**src/rtl/bsort_pkg.sv**
```systemverilog
// Shared definitions for the bubble-sort controller: FSM state encoding,
// default sizing constants and the address-width helper.
package bsort_pkg;

    typedef enum logic [2:0] {
        IDLE,
        RD,
        CMP,
        WR,
        DONE
    } state_t;

    localparam int DATA_W_DEFAULT   = 16;
    localparam int NUM_ELEM_DEFAULT = 8;

    // Width needed to address n elements; a two-entry bank still needs one bit.
    function automatic int addr_width(input int n);
        return (n <= 2) ? 1 : $clog2(n);
    endfunction

endpackage

```
**src/rtl/bsort_idx_counter.sv**
```systemverilog
// Pair index (i, i+1) and pass counter for the bubble-sort controller.
// Both addresses are kept as registers so the bank sees glitch-free
// addresses; the end-of-pass and last-pass flags are decoded here.
module bsort_idx_counter
    import bsort_pkg::*;
#(
    parameter int NUM_ELEM = NUM_ELEM_DEFAULT,
    parameter int ADDR_W   = addr_width(NUM_ELEM)
) (
    input  logic              clk,
    input  logic              rst,
    input  logic              clr_i,
    input  logic              step_i,
    input  logic              pass_i,
    output logic [ADDR_W-1:0] idx_o,
    output logic [ADDR_W-1:0] idx_nxt_o,
    output logic [ADDR_W-1:0] pass_o,
    output logic              end_of_pass_o,
    output logic              last_pass_o
);

    localparam int              SUM_W     = ADDR_W + 1;
    localparam logic [SUM_W-1:0] LAST_SUM = SUM_W'(NUM_ELEM - 2);
    localparam logic [ADDR_W-1:0] LAST_P  = ADDR_W'(NUM_ELEM - 2);
    localparam logic [ADDR_W-1:0] ONE     = ADDR_W'(1);

    logic [ADDR_W-1:0] idx_q;
    logic [ADDR_W-1:0] idx_nxt_q;
    logic [ADDR_W-1:0] pass_q;

    // Index/pass update: a new sort or a new pass rewinds to pair (0,1).
    always_ff @(posedge clk) begin
        if (rst) begin
            idx_q     <= '0;
            idx_nxt_q <= '0;
            pass_q    <= '0;
        end else if (clr_i) begin
            idx_q     <= '0;
            idx_nxt_q <= ONE;
            pass_q    <= '0;
        end else if (pass_i) begin
            idx_q     <= '0;
            idx_nxt_q <= ONE;
            pass_q    <= pass_q + ONE;
        end else if (step_i) begin
            idx_q     <= idx_nxt_q;
            idx_nxt_q <= idx_nxt_q + ONE;
        end
    end

    // Pass p compares pairs up to i = NUM_ELEM-2-p, i.e. i + p reaches NUM_ELEM-2.
    assign end_of_pass_o = ({1'b0, idx_q} + {1'b0, pass_q}) >= LAST_SUM;
    assign last_pass_o   = (pass_q == LAST_P);

    assign idx_o     = idx_q;
    assign idx_nxt_o = idx_nxt_q;
    assign pass_o    = pass_q;

endmodule

```
**src/rtl/bsort_ctrl.sv**
```systemverilog
// Bubble-sort sequencer: walks the register bank pair by pair, compares
// each pair (unsigned, ties never swap) and drives the MUX2X1 select plus
// a one-cycle write strobe to write the pair back swapped.
// Optional build macro BSORT_EARLY_EXIT_EN: finish after the first pass
// that performed no swap instead of always running NUM_ELEM-1 passes.
module bsort_ctrl
    import bsort_pkg::*;
#(
    parameter int data_in_width = DATA_W_DEFAULT,
    parameter int NUM_ELEM      = NUM_ELEM_DEFAULT,
    parameter int ADDR_W        = addr_width(NUM_ELEM)
) (
    input  logic                     clk,
    input  logic                     rst,
    input  logic                     start,
    input  logic [data_in_width-1:0] data_a,
    input  logic [data_in_width-1:0] data_b,
    output logic [ADDR_W-1:0]        addr_a,
    output logic [ADDR_W-1:0]        addr_b,
    output logic                     swap_sel,
    output logic                     wr_en,
    output logic                     busy,
    output logic                     done,
    output logic [ADDR_W-1:0]        pass_cnt
);

`ifdef BSORT_EARLY_EXIT_EN
    localparam bit EARLY_EXIT = 1'b1;
`else
    localparam bit EARLY_EXIT = 1'b0;
`endif

    state_t state_q;
    logic   swap_q;
    logic   wr_en_q;
    logic   busy_q;
    logic   done_q;
    logic   swapped_q;

    logic   end_of_pass;
    logic   last_pass;
    logic   finish;
    logic   a_gt_b;
    logic   cnt_clr;
    logic   cnt_step;
    logic   cnt_pass;

    // Unsigned compare; equal values leave the pair in place (stable sort).
    assign a_gt_b = (data_a > data_b);

    // A pass is clean when neither an earlier pair nor the pair in WR swapped.
    assign finish = last_pass || (EARLY_EXIT && !(swapped_q || swap_q));

    assign cnt_clr  = (state_q == IDLE) && start;
    assign cnt_step = (state_q == WR) && !end_of_pass;
    assign cnt_pass = (state_q == WR) && end_of_pass && !finish;

    bsort_idx_counter #(
        .NUM_ELEM (NUM_ELEM),
        .ADDR_W   (ADDR_W)
    ) u_idx (
        .clk           (clk),
        .rst           (rst),
        .clr_i         (cnt_clr),
        .step_i        (cnt_step),
        .pass_i        (cnt_pass),
        .idx_o         (addr_a),
        .idx_nxt_o     (addr_b),
        .pass_o        (pass_cnt),
        .end_of_pass_o (end_of_pass),
        .last_pass_o   (last_pass)
    );

    // Sequencer with registered outputs set on entry to each state.
    always_ff @(posedge clk) begin
        if (rst) begin
            state_q   <= IDLE;
            swap_q    <= 1'b0;
            wr_en_q   <= 1'b0;
            busy_q    <= 1'b0;
            done_q    <= 1'b0;
            swapped_q <= 1'b0;
        end else begin
            done_q <= 1'b0;
            case (state_q)
                IDLE: begin
                    if (start) begin
                        state_q   <= RD;
                        busy_q    <= 1'b1;
                        swap_q    <= 1'b0;
                        swapped_q <= 1'b0;
                    end
                end
                RD: begin
                    state_q <= CMP;
                end
                CMP: begin
                    swap_q  <= a_gt_b;
                    wr_en_q <= a_gt_b;
                    state_q <= WR;
                end
                WR: begin
                    wr_en_q <= 1'b0;
                    if (!end_of_pass) begin
                        if (swap_q) swapped_q <= 1'b1;
                        state_q <= RD;
                    end else if (finish) begin
                        if (swap_q) swapped_q <= 1'b1;
                        state_q <= DONE;
                        busy_q  <= 1'b0;
                        done_q  <= 1'b1;
                        swap_q  <= 1'b0;
                    end else begin
                        swapped_q <= 1'b0;
                        state_q   <= RD;
                    end
                end
                DONE: begin
                    state_q <= IDLE;
                end
                default: begin
                    state_q <= IDLE;
                    busy_q  <= 1'b0;
                    wr_en_q <= 1'b0;
                    swap_q  <= 1'b0;
                end
            endcase
        end
    end

    assign swap_sel = swap_q;
    assign wr_en    = wr_en_q;
    assign busy     = busy_q;
    assign done     = done_q;

endmodule
```
**config.mk**
```make
export PLATFORM = asap7
export DESIGN_NAME = bsort_ctrl
export DESIGN_NICKNAME = d
export VERILOG_FILES = /design/src/rtl/bsort_pkg.sv /design/src/rtl/bsort_idx_counter.sv /design/src/rtl/bsort_ctrl.sv
export SDC_FILE = /design/constraint.sdc
export NUM_CORES = 1
export LEC_CHECK = 0
export ABC_AREA = 1
export BUFFER_PORTS_ARGS = -buffer_cell BUFx4_ASAP7_75t_R
export CORE_MARGIN = 1
export CORE_UTILIZATION = 45
export CORNER = BC
export DETAILED_ROUTE_END_ITERATION = 10
export PLACE_DENSITY = 0.78
export RECOVER_POWER = 100
export SKIP_LAST_GASP = 1
export SLEW_MARGIN = 10
export SYNTH_ARGS = -nofsm -noshare
export SYNTH_HDL_FRONTEND = slang
export SYNTH_SLANG_ARGS = --single-unit
```
**constraint.sdc**
```tcl
# times in ps, capacitances in fF
create_clock -name clk -period 190 [get_ports clk]
set_input_delay 9.5 -clock clk [delete_from_list [all_inputs] [get_ports clk]]
set_output_delay 9.5 -clock clk [all_outputs]
set_load 3 [all_outputs]
```
=== Yosys cells after proc, flatten, opt, wreduce, memory -nomap -nowiden ===
Index checks and enable logic that the tools add are counted.

* Bits of input ports: 35
* Output and inout bits: 13
* Bits in registers: 16

* Reduce and logical (&&, ||, !) cells: 16
* Muxes and demuxes: 15
* Eq/ne operators: 8
* Order comparisons: 2
* Add/sub/neg operators: 3
* Bitwise logic cells: 4

{| class="wikitable"
|+ Operators with widths
! operator !! count
|-
| > comparator 16 bit || 1
|-
| case mux 3 bit (4 select lines) || 1
|-
| OR reduction 3 bit || 4
|-
| two-way mux 3 bit || 3
|-
| two-way mux 1 bit || 8
|-
| AND reduction 4 bit || 2
|-
| adder 3 x 1 -> 3 bit (second input constant) || 2
|-
| == test 3 x 2 -> 1 bit (second input constant) || 2
|-
| == test 3 bit (second input constant) || 2
|-
| != test 2 bit (second input constant) || 3
|-
| adder 3 x 3 -> 4 bit || 1
|-
| greater-or-equal comparator 4 x 3 -> 1 bit (second input constant) || 1
|-
| logical AND 1 bit || 4
|-
| NOT 1 bit || 4
|-
| case mux 1 bit (4 select lines) || 1
|-
| OR reduction 2 bit || 2
|-
| == test 3 x 1 -> 1 bit (second input constant) || 1
|-
| zero test 3 bit || 1
|-
| case mux 1 bit (3 select lines) || 1
|-
| nonzero test 3 bit || 1
|-
| zero test 1 bit || 2
|-
| case mux 1 bit (2 select lines) || 1
|}

=== Depth between registers and ports, before layout ===
Gate-level depths: netlist (run 1).

* Word-level depth: 7
* Depth in mapped cells: 9

=== Hierarchy ===
A second synthesis (run 1) with hierarchy kept.

* Cell total of the unflattened synthesis: 189
* Area total of the unflattened synthesis: 21.928 sq um

{| class="wikitable"
|+ Modules (own cells, without submodules)
! module !! area each (sq um) !! cells each !! times used
|-
| bsort_ctrl || 13.647 || 126 || 1
|-
| bsort_idx_counter || 8.281 || 63 || 1
|}

=== Least setup slack after synthesis (run 1) ===
Ideal clock, no wire load.

* Kind: register to register
* Start point: register u_idx.pass_q[0], in the netlist u_idx.pass_o[0]
* End point: register u_idx.pass_q[0], in the netlist u_idx.pass_o[0]
* Cell stages (with the launch flop): 8
* Arrival: 157.8 ps
* Setup slack: 16.8 ps
* Clock period less this slack: 173.2 ps
* Cell sequence: DFFHQNx1 INVx4 AO21x1 OAI21x1 NAND2x2 NAND2x2 XOR2x1 NOR2x1

* Longest elaborated chain between the ends: 4
* Elaborated cells on any way between the ends: 7
* Those cells by class: 2 x add/sub; 1 x order compare; 1 x eq/ne; 3 x reduce/logical

{| class="wikitable"
|+ RTL lines
! what !! line !! source
|-
| from (decl) || bsort_idx_counter.sv:29 || <nowiki>logic [ADDR_W-1:0] pass_q;</nowiki>
|-
| from (signal assigned) || bsort_idx_counter.sv:44 || <nowiki>pass_q <= pass_q + ONE;</nowiki>
|-
| adder 3 x 3 -> 4 bit || bsort_idx_counter.sv:52 || <nowiki>assign end_of_pass_o = ({1'b0, idx_q} + {1'b0, pass_q}) >= LAST_SUM;</nowiki>
|-
| greater-or-equal comparator 4 x 3 -> 1 bit || bsort_idx_counter.sv:52 ||
|-
| logical AND 1 bit (2 in series) || bsort_ctrl.sv:56 || <nowiki>assign cnt_pass = (state_q == WR) && end_of_pass && !finish;</nowiki>
|}

Several ways; a longest one is shown, not always the timed one.
A chain may end at the register's enable or synchronous reset.

=== Final worst setup path (run 1) ===
* Start point: register u_idx.pass_q[0], in the netlist u_idx.pass_o[0]
* End point: register u_idx.pass_q[1], in the netlist u_idx.pass_o[1]

The elaborated chain is that of the path after synthesis.

==> qor.csv, run 1 <==
metric,value,unit
outcome,finished clean,
drc,0,
worstSkewPairLatency,31,ps
place_hpwl,323,microns
drt-wirelength-per-cell,1.14,microns
numCtsBuffers,3,
postSynthAreaPerCell,0.111,sq um
fillers,282,
totalNegativeSetupSlack,0,ps
cts.reportedPaths.clkPinSlew,19,ps
power_leakage,18.0,nW
placement.io_buffers,47,
startpoint_type,register,
irDropWorstVdd,2740,uV
post_route_ant_nets,0,
drt_wl_total,343,microns
mostFrequentLayoutCells,"BUFx4 (47), INVx1 (42), NAND2x1 (30)",
grt_pass1_wl,622,microns
grt_overflow,0,
routed-via-count,1606,
cpMaxStageDelayCell,DFFHQNx1,
first_iter_violations,1,
postLayoutCoreUtil,60.8,%
timing_hold_violations_final,0,
cp_max_fo,5,
period_share,95.5,%
wl_m2,119,microns
cts_post_setup_buffers_inserted,0,
post_cts_hold_buffer_count,1,
synth.net_count,235,
wl_m4,26,microns
power-per-cell-area,12000,nW/um^2
wl_m3,171,microns
min_period,181,ps
die_h,9.03,microns
ys_dominant_reg_cell,DFFHQNx1,
async_reset_ff_share,0,%
fmax,5510,MHz
design_power_total,343,uW
crit_arrival,204,ps
worst_pin_slew,51.2,ps
vias_per_cell,5.35,
setup_violations,0,
detail_route.first_pass.iterations,2,
max-slew-margin-rel,84.0,%
max_cap_viol_count,0,
unrepaired_setup_endpoints_after_global_routing,no,
post_synth_inst_count,200,
min-delay-path-class,primary input to register,
max_stage_delay,58,ps
flip_flop_and_latch_count_after_synthesis,16,
ctsResizeCount,0,
timing.critical_path.required,213,ps
globalRouteTotalUtil,5.92,%
core_area,47.0,sq um
sequence_of_cells_on_the_critical_path,INVx4 -> AO21x1 -> OAI21x1 -> NAND2x2 -> NAND2x1 -> OR2x2 -> AOI21x1,
fin_skew,1.77,ps
htree_levels,1,
final_layout_size_suffix_gt1_share,34.8,%
grt_max_degree,9,
cts_root_buffer,BUFx2,
placement.cell_area,28.4,sq um
post_synth_instance_area,22.3,sq um
final_net_count,287,
floorplan.io_pins,48,
fp.dieArea,81.6,sq um
clock_sinks,16,
critical_path.endpoint_type,register,
grt_pass1_vias,1702,
mostFrequentLayoutCell,BUFx4,
initial_core_utilization,47.4,%
yosysUniqueCellTypes,30,
tritoncts_clock_tree,done,
finalMaxSlewViolations,0,
n_antenna_cell,0,
area.growth.synth_to_final,28.5,%
stdcell_area,28.6,sq um
routability_congestion,0.523,
worst-setup-path-type,register to register,
ys_warn_count,1,
rows,25,
clockBufferDepth,2,
die_w,9.03,microns
seq_area_frac_synth,21.0,%
==> Yosys cell counts, types with 2 or more instances <==
library cell	n	area share [%]
INVx1	41	8.1
NAND2x1	29	11
NOR2x1	26	10
AOI21x1	17	8.9
DFFHQNx1	16	21
XOR2x2	10	7.2
OAI21x1	9	4.7
AO21x1	5	2.0
XNOR2x2	5	3.6
AND3x1	4	1.6
NAND2x2	4	2.6
OR2x2	4	1.6
AOI22x1	3	2.0
INVx3	3	0.98
AND5x1	2	1.0
AOI211x1	2	1.6
INVx2	2	0.52
INVx4	2	0.79
MAJx2	2	1.2
NOR2x2	2	1.3
NOR3x1	2	1.4
OAI22x1	2	1.3
==> report_power, final <==
| group | internal [mW] | switching [mW] | total (mW) |
|---|---|---|---|
| combinational | 0.0709 | 0.0732 | 0.144 |
| clock | 0.0216 | 0.0382 | 0.0598 |
| sequential | 0.133 | 0.00567 | 0.139 |
| total | 0.226 | 0.117 | 0.343 |
==> critical path: cells and delay by family, from the launching register on <==
kind / cells / cell delay, ps
buffers and inverters: 1 / 14
AND/OR/NAND/NOR: 3 / 56
AO/OA/AOI/OAI: 3 / 43
flip-flops: 1 / 58
==> cells by family after synthesis <==
| kind of cell | count (synthesis) | synth area share (%) |
|---|---|---|
| buf+inv | 50 | 11.3 |
| flops | 16 | 21.0 |
| simple gates | 77 | 34.1 |
| fa+ha+maj | 2 | 1.18 |
| xor+xnor | 16 | 11.6 |
| compound gates | 39 | 20.9 |
==> routing by layer <==
layer | part of all wire [%] | track usage [%] | up-vias
M1 | - | - | 712
M2 | 35 | 10.8 | 800
M3 | 50 | 12.8 | 65
M4 | 7.6 | 2.19 | 29
M5 | 7.3 | 2.94 | 0
M6 | 0 | 0 | 0
M7 | 0 | 0 | -
==> layout make-up <==
type / instances / area (sq um) / area share, %
clock buffer: 3 / 0.219 / 0.765
tap: 50 / 1.46 / 5.10
sequential: 16 / 4.67 / 16.3
inverter: 48 / 2.29 / 8.00
multi-input combinational: 134 / 15.0 / 52.5
timing repair buffer: 49 / 4.96 / 17.3
==> final timing paths <==
kind,from,end,slack [ps],depth (start not counted)
setup / recovery,u_idx.pass_o[0]$_SDFFE_PP0P_,u_idx.pass_o[1]$_SDFFE_PP0P_,9,7
hold / removal,rst,busy$_SDFFE_PP0P_,0.6,3
setup reg to reg,u_idx.pass_o[0]$_SDFFE_PP0P_,u_idx.pass_o[1]$_SDFFE_PP0P_,9,7
hold reg to reg,u_idx.idx_o[2]$_SDFFE_PP0P_,u_idx.idx_o[2]$_SDFFE_PP0P_,41,1
==> through the flow <==
stage | hold slack [ps] | std cells | setup slack [ps]
global route | 0.0473 | 300 | 2.38
CTS | 0.133 | 300 | 8.06
detailed placement | 25.4 | 296 | 11.1
global placement | 25.3 | 296 | 13.7
finish | 0.597 | 300 | 8.53
floorplan | 21.6 | 200 | 16.8
==> registers in the layout, summed over array words and instances (netlist names) <==
register,flops
state_q,3
u_idx.idx_nxt_o,3
u_idx.idx_o,3
u_idx.pass_o,3
busy,1
done,1
swap_sel,1
wr_en,1
Note: power is estimated with default switching activity, not from simulation.
==> run 2: changes to the inputs <==
--- a/config.mk
+++ b/config.mk
@@ -11,7 +11,7 @@
 export CORE_UTILIZATION = 45
 export CORNER = BC
 export DETAILED_ROUTE_END_ITERATION = 10
-export PLACE_DENSITY = 0.78
+export PLACE_DENSITY = 0.71
 export RECOVER_POWER = 100
 export SKIP_LAST_GASP = 1
 export SLEW_MARGIN = 10
==> run 2 against run 1 <==
Compared with the run above: non-clock buffer count up 1; highest routed layer unchanged; critical path type unchanged; die area unchanged; global-route usage about the same.
==> qor.csv, run 2 (synthesis results as in run 1) <==
metric,value,unit,change
outcome,finished clean,,
startpoint_type,register,,
grt_pass1_vias,1678,,-1.4%
ctsResizeCount,0,,unchanged
timing.critical_path.required,214,ps,about the same
wl_m2,123,microns,+3.4%
globalRouteTotalUtil,5.96,%,+0.035 points
fin_skew,2.12,ps,+0.348 ps
n_antenna_cell,0,,unchanged
drc,0,,unchanged
post_route_ant_nets,0,,unchanged
placement.io_buffers,47,,unchanged
final_layout_size_suffix_gt1_share,35.7,%,+0.91 points
fp.dieArea,81.6,sq um,unchanged
grt_max_degree,10,,+1
crit_arrival,204,ps,about the same
max_cap_viol_count,0,,unchanged
first_iter_violations,4,,+3
sequence_of_cells_on_the_critical_path,NOR2x2 -> AND3x2 -> AOI21x1 -> NAND2x2 -> NAND2x1 -> OR2x2 -> AOI21x1,,
floorplan.io_pins,48,,unchanged
worstSkewPairLatency,32,ps,about the same
setup_slack,9.34,ps,+0.814 ps
multi_input_comb_area,15.0,sq um,unchanged
core_area,47.0,sq um,unchanged
r2r_slack,9,ps,about the same
clockBufferDepth,2,,unchanged
stdcell_area,28.8,sq um,+0.71%
grt_pass1_wl,630,microns,+1.3%
detail_route.first_pass.iterations,2,,unchanged
tritoncts_clock_tree,done,,
drt-wirelength-per-cell,1.14,microns,-0.66%
highest-signal-layer,M5,,
cts_post_setup_buffers_inserted,0,,unchanged
critical_path.endpoint_type,register,,
final_net_count,288,,+0.35%
dp_worst_setup_slack,11.8,ps,+0.772 ps
post_cts_hold_buffer_count,2,,+1
internal_power,239,uW,+5.6%
timing_hold_violations_final,0,,unchanged
vias_per_cell,5.22,,-2.6%
totalNegativeSetupSlack,0,ps,unchanged
die_w,9.03,microns,unchanged
min-delay-path-class,primary input to register,,
wl_m3,167,microns,-2.3%
cpMaxStageDelayCell,DFFHQNx1,,
routability_congestion,0.517,,-1.0%
mostFrequentLayoutCells,"BUFx4 (47), INVx1 (41), NAND2x1 (30)",,
period_share,95.1,%,-0.43 points
cts.reportedPaths.clkPinSlew,21,ps,+2 ps
min_period,181,ps,-0.814 ps
fmax,5540,MHz,+0.45%
grt_overflow,0,,unchanged
cp_num_buf_inv,0,,-1
critical_path_s_top_delay_family,simple AND/OR/NAND/NOR gates,,
p_switching,121,uW,+3.4%
drt_wl_total,343,microns,unchanged
routed-via-count,1575,,-1.9%
numCtsBuffers,3,,unchanged
clock_sinks,16,,unchanged
power_frac_seq,38.6,%,-2.0 points
die_h,9.03,microns,unchanged
finalMaxSlewViolations,0,,unchanged
power-per-cell-area,12500,nW/um^2,+4.1%
ff2ff_path_depth,7,,unchanged
max-slew-margin-rel,84.1,%,+0.13 points
layout.area.seq,4.67,sq um,unchanged
power_leakage,18.1,nW,+0.83%
sw_frac_of_total,33.7,%,-0.46 points
placement.cell_area,28.4,sq um,unchanged
cts_root_buffer,BUFx2,,
initial_core_utilization,47.4,%,unchanged
wl_m4,33,microns,+27%
area.growth.synth_to_final,29.4,%,
rows,25,,unchanged
cp_max_fo,5,,unchanged
irDropWorstVdd,2520,uV,-7.9%
max_stage_delay,58,ps,about the same
hold_slack,5.25,ps,+4.66 ps
place_hpwl,317,microns,-1.7%
worst_pin_slew,50.7,ps,-0.432 ps
worst-setup-path-type,register to register,,
timing.hold.worst_path_depth,3,,unchanged
clock_power_share,21.1,%,+3.7 points
unrepaired_setup_endpoints_after_global_routing,no,,
timing.critical_path.mode_cell,AOI21x1,,
fillers,299,,+6.0%
pwr-share-comb,40.3,%,-1.7 points
setup_violations,0,,unchanged
mostFrequentLayoutCell,BUFx4,,
path_depth,7,,unchanged
htree_levels,1,,unchanged
-- run 2: cell types whose count changed in the layout (fill, tap and decap cells not counted) --
cell	change
BUFx2	+1
BUFx4f	+1
INVx1	-1
INVx2	+1
-- run 2: area by class of cell --
type / instances / share of cell area [%]
tap: 50 / 5.06
multi-input combinational: 134 / 52.1
sequential: 16 / 16.2
clock buffer: 4 / 1.16
timing repair buffer: 50 / 17.5
inverter: 48 / 8.00
-- run 2: power by group through the flow --
stage               combinational (mW)  clock [mW]  sequential, mW
finish                           0.145      0.0759           0.139
global route                     0.152      0.0800           0.139
CTS                              0.146      0.0767           0.139
detailed placement               0.145           0           0.144
global placement                 0.144           0           0.144
floorplan                        0.101           0           0.144
-- run 2: tightest hold or removal path, delay by kind of cell --
kind,cells,cell delay (ps)
and+or+nand+nor,1,15
buffers and inverters,1,16
AOI/OAI and AO/OA,1,10
-- run 2: final timing paths --
path | start | endpoint
max | u_idx.pass_o[0]$_SDFFE_PP0P_ | u_idx.pass_o[2]$_SDFFE_PP0P_
min | start | u_idx.idx_nxt_o[0]$_SDFFE_PP0P_
max reg2reg | u_idx.pass_o[0]$_SDFFE_PP0P_ | u_idx.pass_o[2]$_SDFFE_PP0P_
min reg2reg | u_idx.idx_o[2]$_SDFFE_PP0P_ | u_idx.idx_o[2]$_SDFFE_PP0P_
-- run 2: per-layer routing --
| metal | up-vias | GRT usage (%) |
|---|---|---|
| M6 | 0 | 0 |
| M1 | 714 | - |
| M5 | 0 | 2.67 |
| M7 | - | 0 |
| M4 | 30 | 2.92 |
| M3 | 64 | 12.0 |
| M2 | 767 | 11.5 |
-- run 2: metrics by stage --
step	utilization, %	power [mW]	instances
2_1_floorplan	-	0.245	200
3_3_place_gp	60.4	0.289	296
3_5_place_dp	60.4	0.289	296
4_1_cts	61.4	0.362	302
5_1_grt	61.3	0.371	302
6_report	61.3	0.360	302
==> run 3: changes to the inputs <==
--- a/config.mk
+++ b/config.mk
@@ -8,10 +8,10 @@
 export ABC_AREA = 1
 export BUFFER_PORTS_ARGS = -buffer_cell BUFx4_ASAP7_75t_R
 export CORE_MARGIN = 1
-export CORE_UTILIZATION = 45
+export CORE_UTILIZATION = 40
 export CORNER = BC
 export DETAILED_ROUTE_END_ITERATION = 10
-export PLACE_DENSITY = 0.71
+export PLACE_DENSITY = 0.65
 export RECOVER_POWER = 100
 export SKIP_LAST_GASP = 1
 export SLEW_MARGIN = 10
==> run 3 against run 2 <==
Compared with the run above: maximum frequency increased by 2.0%; design area is 0.56% higher; global-route usage is 0.72 points lower; clock skew is essentially flat; routed wire length grew 0.58%; non-clock buffer count is 2 higher; critical path type unchanged; critical path depth is the same; power decreased by 4.0%; die area rose by 9.7%; worst hold slack improved by 1.3 ps.
==> qor.csv, run 3 (synthesis results as in run 1) <==
metric,value,unit,change
outcome,finished clean,,
min-delay-path-class,primary input to register,,
final_net_count,290,,+0.69%
placement.cell_area,28.6,sq um,+0.72%
clock_sinks,16,,unchanged
routed-via-count,1583,,+0.51%
area.growth.synth_to_final,30.1,%,
worst-setup-path-type,register to register,,
crit_arrival,197,ps,-7 ps
die_h,9.46,microns,+4.7%
crit_start,state_q[2]$_SDFFE_PP0P_,,
globalRouteTotalUtil,5.24,%,-0.72 points
clockBufferDepth,2,,unchanged
numCtsBuffers,3,,unchanged
setup_violations,0,,unchanged
routability_congestion,0.518,,about the same
power-per-cell-area,11900,nW/um^2,-4.6%
grt_overflow,0,,unchanged
detail_route.first_pass.iterations,2,,unchanged
worstSkewPairLatency,32,ps,about the same
critical_path.endpoint_type,register,,
drc,0,,unchanged
worst_hold_startpoint,start,,
placement.io_buffers,47,,unchanged
die_w,9.46,microns,+4.7%
first_iter_violations,1,,-3
drt-wirelength-per-cell,1.12,microns,-1.1%
htree_levels,1,,unchanged
startpoint_type,register,,
fmax,5640,MHz,+2.0%
min_period,177,ps,-3.49 ps
mostFrequentLayoutCells,"BUFx4 (47), INVx1 (42), NAND2x1 (30)",,
hold_slack,6.59,ps,+1.33 ps
grt_pass1_vias,1657,,-1.3%
final_layout_size_suffix_gt1_share,36.0,%,+0.25 points
post_route_ant_nets,0,,unchanged
totalNegativeSetupSlack,0,ps,unchanged
rows,27,,+8.0%
finalMaxSlewViolations,0,,unchanged
cts.reportedPaths.clkPinSlew,20,ps,about the same
initial_core_utilization,41.3,%,-6.1 points
place_hpwl,325,microns,+2.3%
stdcell_area,29.0,sq um,+0.56%
cp_max_fo,5,,unchanged
regToRegStartpoint,state_q[2]$_SDFFE_PP0P_,,
core_area,53.9,sq um,+15%
worst_pin_slew,46.3,ps,-4.46 ps
tritoncts_clock_tree,done,,
timing_hold_violations_final,0,,unchanged
cts_root_buffer,BUFx2,,
fin_skew,2.08,ps,-0.0391 ps
design_power_total,345,uW,-4.0%
max-slew-margin-rel,85.5,%,+1.4 points
grt_max_degree,9,,-1
post_layout_nonfiller_instances,307,,+1.7%
floorplan.io_pins,48,,unchanged
n_antenna_cell,0,,unchanged
timing.critical_path.required,210,ps,-4 ps
power_leakage,18.2,nW,+0.35%
drt_wl_total,345,microns,+0.58%
grt_pass1_wl,620,microns,-1.6%
irDropWorstVdd,2220,uV,-12%
vias_per_cell,5.16,,-1.1%
period_share,93.2,%,-1.8 points
unrepaired_setup_endpoints_after_global_routing,no,,
fp.dieArea,89.5,sq um,+9.7%
placed_cells,301,,+1.7%
max_cap_viol_count,0,,unchanged
mostFrequentLayoutCell,BUFx4,,
[run 3: cell count changes in the layout (fill, tap and decap cells not counted), sizes merged]
| cell | change |
|---|---|
| BUF | +1 |
[run 3: worst max-delay path, stage by stage, from the launching register on]
cell	delay (ps)
DFFHQNx1	49
INVx2	10
OR2x2	20
NOR2x2	15
NAND2x2	16
INVx3	8
AO21x1	30
AOI211x1	15
[run 3: final cells by class]
class	instances	area (sq um)
sequential	16	4.68
inverter	48	2.29
timing repair buffer	52	5.19
tap	54	1.57
clock buffer	3	0.219
multi-input combinational	134	15.0
fill	301	25.0
[run 3: power by group]
group | switching, mW | total, mW | internal, mW
logic | 0.0736 | 0.146 | 0.0725
registers | 0.00567 | 0.139 | 0.133
clock network | 0.0385 | 0.0601 | 0.0216
total | 0.118 | 0.345 | 0.228
[run 3: worst paths after layout]
kind / slack (ps) / cells past startpoint / end
hold / removal: 7 / 3 / u_idx.idx_nxt_o[0]$_SDFFE_PP0P_
setup / recovery: 13 / 7 / u_idx.idx_o[2]$_SDFFE_PP0P_
hold reg to reg: 41 / 1 / u_idx.idx_o[2]$_SDFFE_PP0P_
setup reg to reg: 13 / 7 / u_idx.idx_o[2]$_SDFFE_PP0P_
[run 3: metrics by stage]
| stage | util, % | worst slack [ps] |
|---|---|---|
| 3_5_place_dp | 53.0 | 12.2 |
| 2_1_floorplan | - | 16.8 |
| 5_1_grt | 53.7 | 5.64 |
| 3_3_place_gp | 53.0 | 12.9 |
| 6_report | 53.7 | 12.8 |
| 4_1_cts | 53.8 | 6.57 |
[run 3: repair_timing]
item                       in CTS  in global routing
hold buffers                    3                  0
gates resized for setup         0                  1
setup endpoints to repair       0                  1
setup buffers                   0                  0
hold endpoints to repair        4                  0
[run 3: metal layers]
layer  up-vias  wire (microns)  track usage, %
M7           -               0               0
M6           0               0               0
M5           0              19            2.32
M4          24              29            2.36
M3          59             167            11.0
M2         783             129            9.76
M1         717               -               -
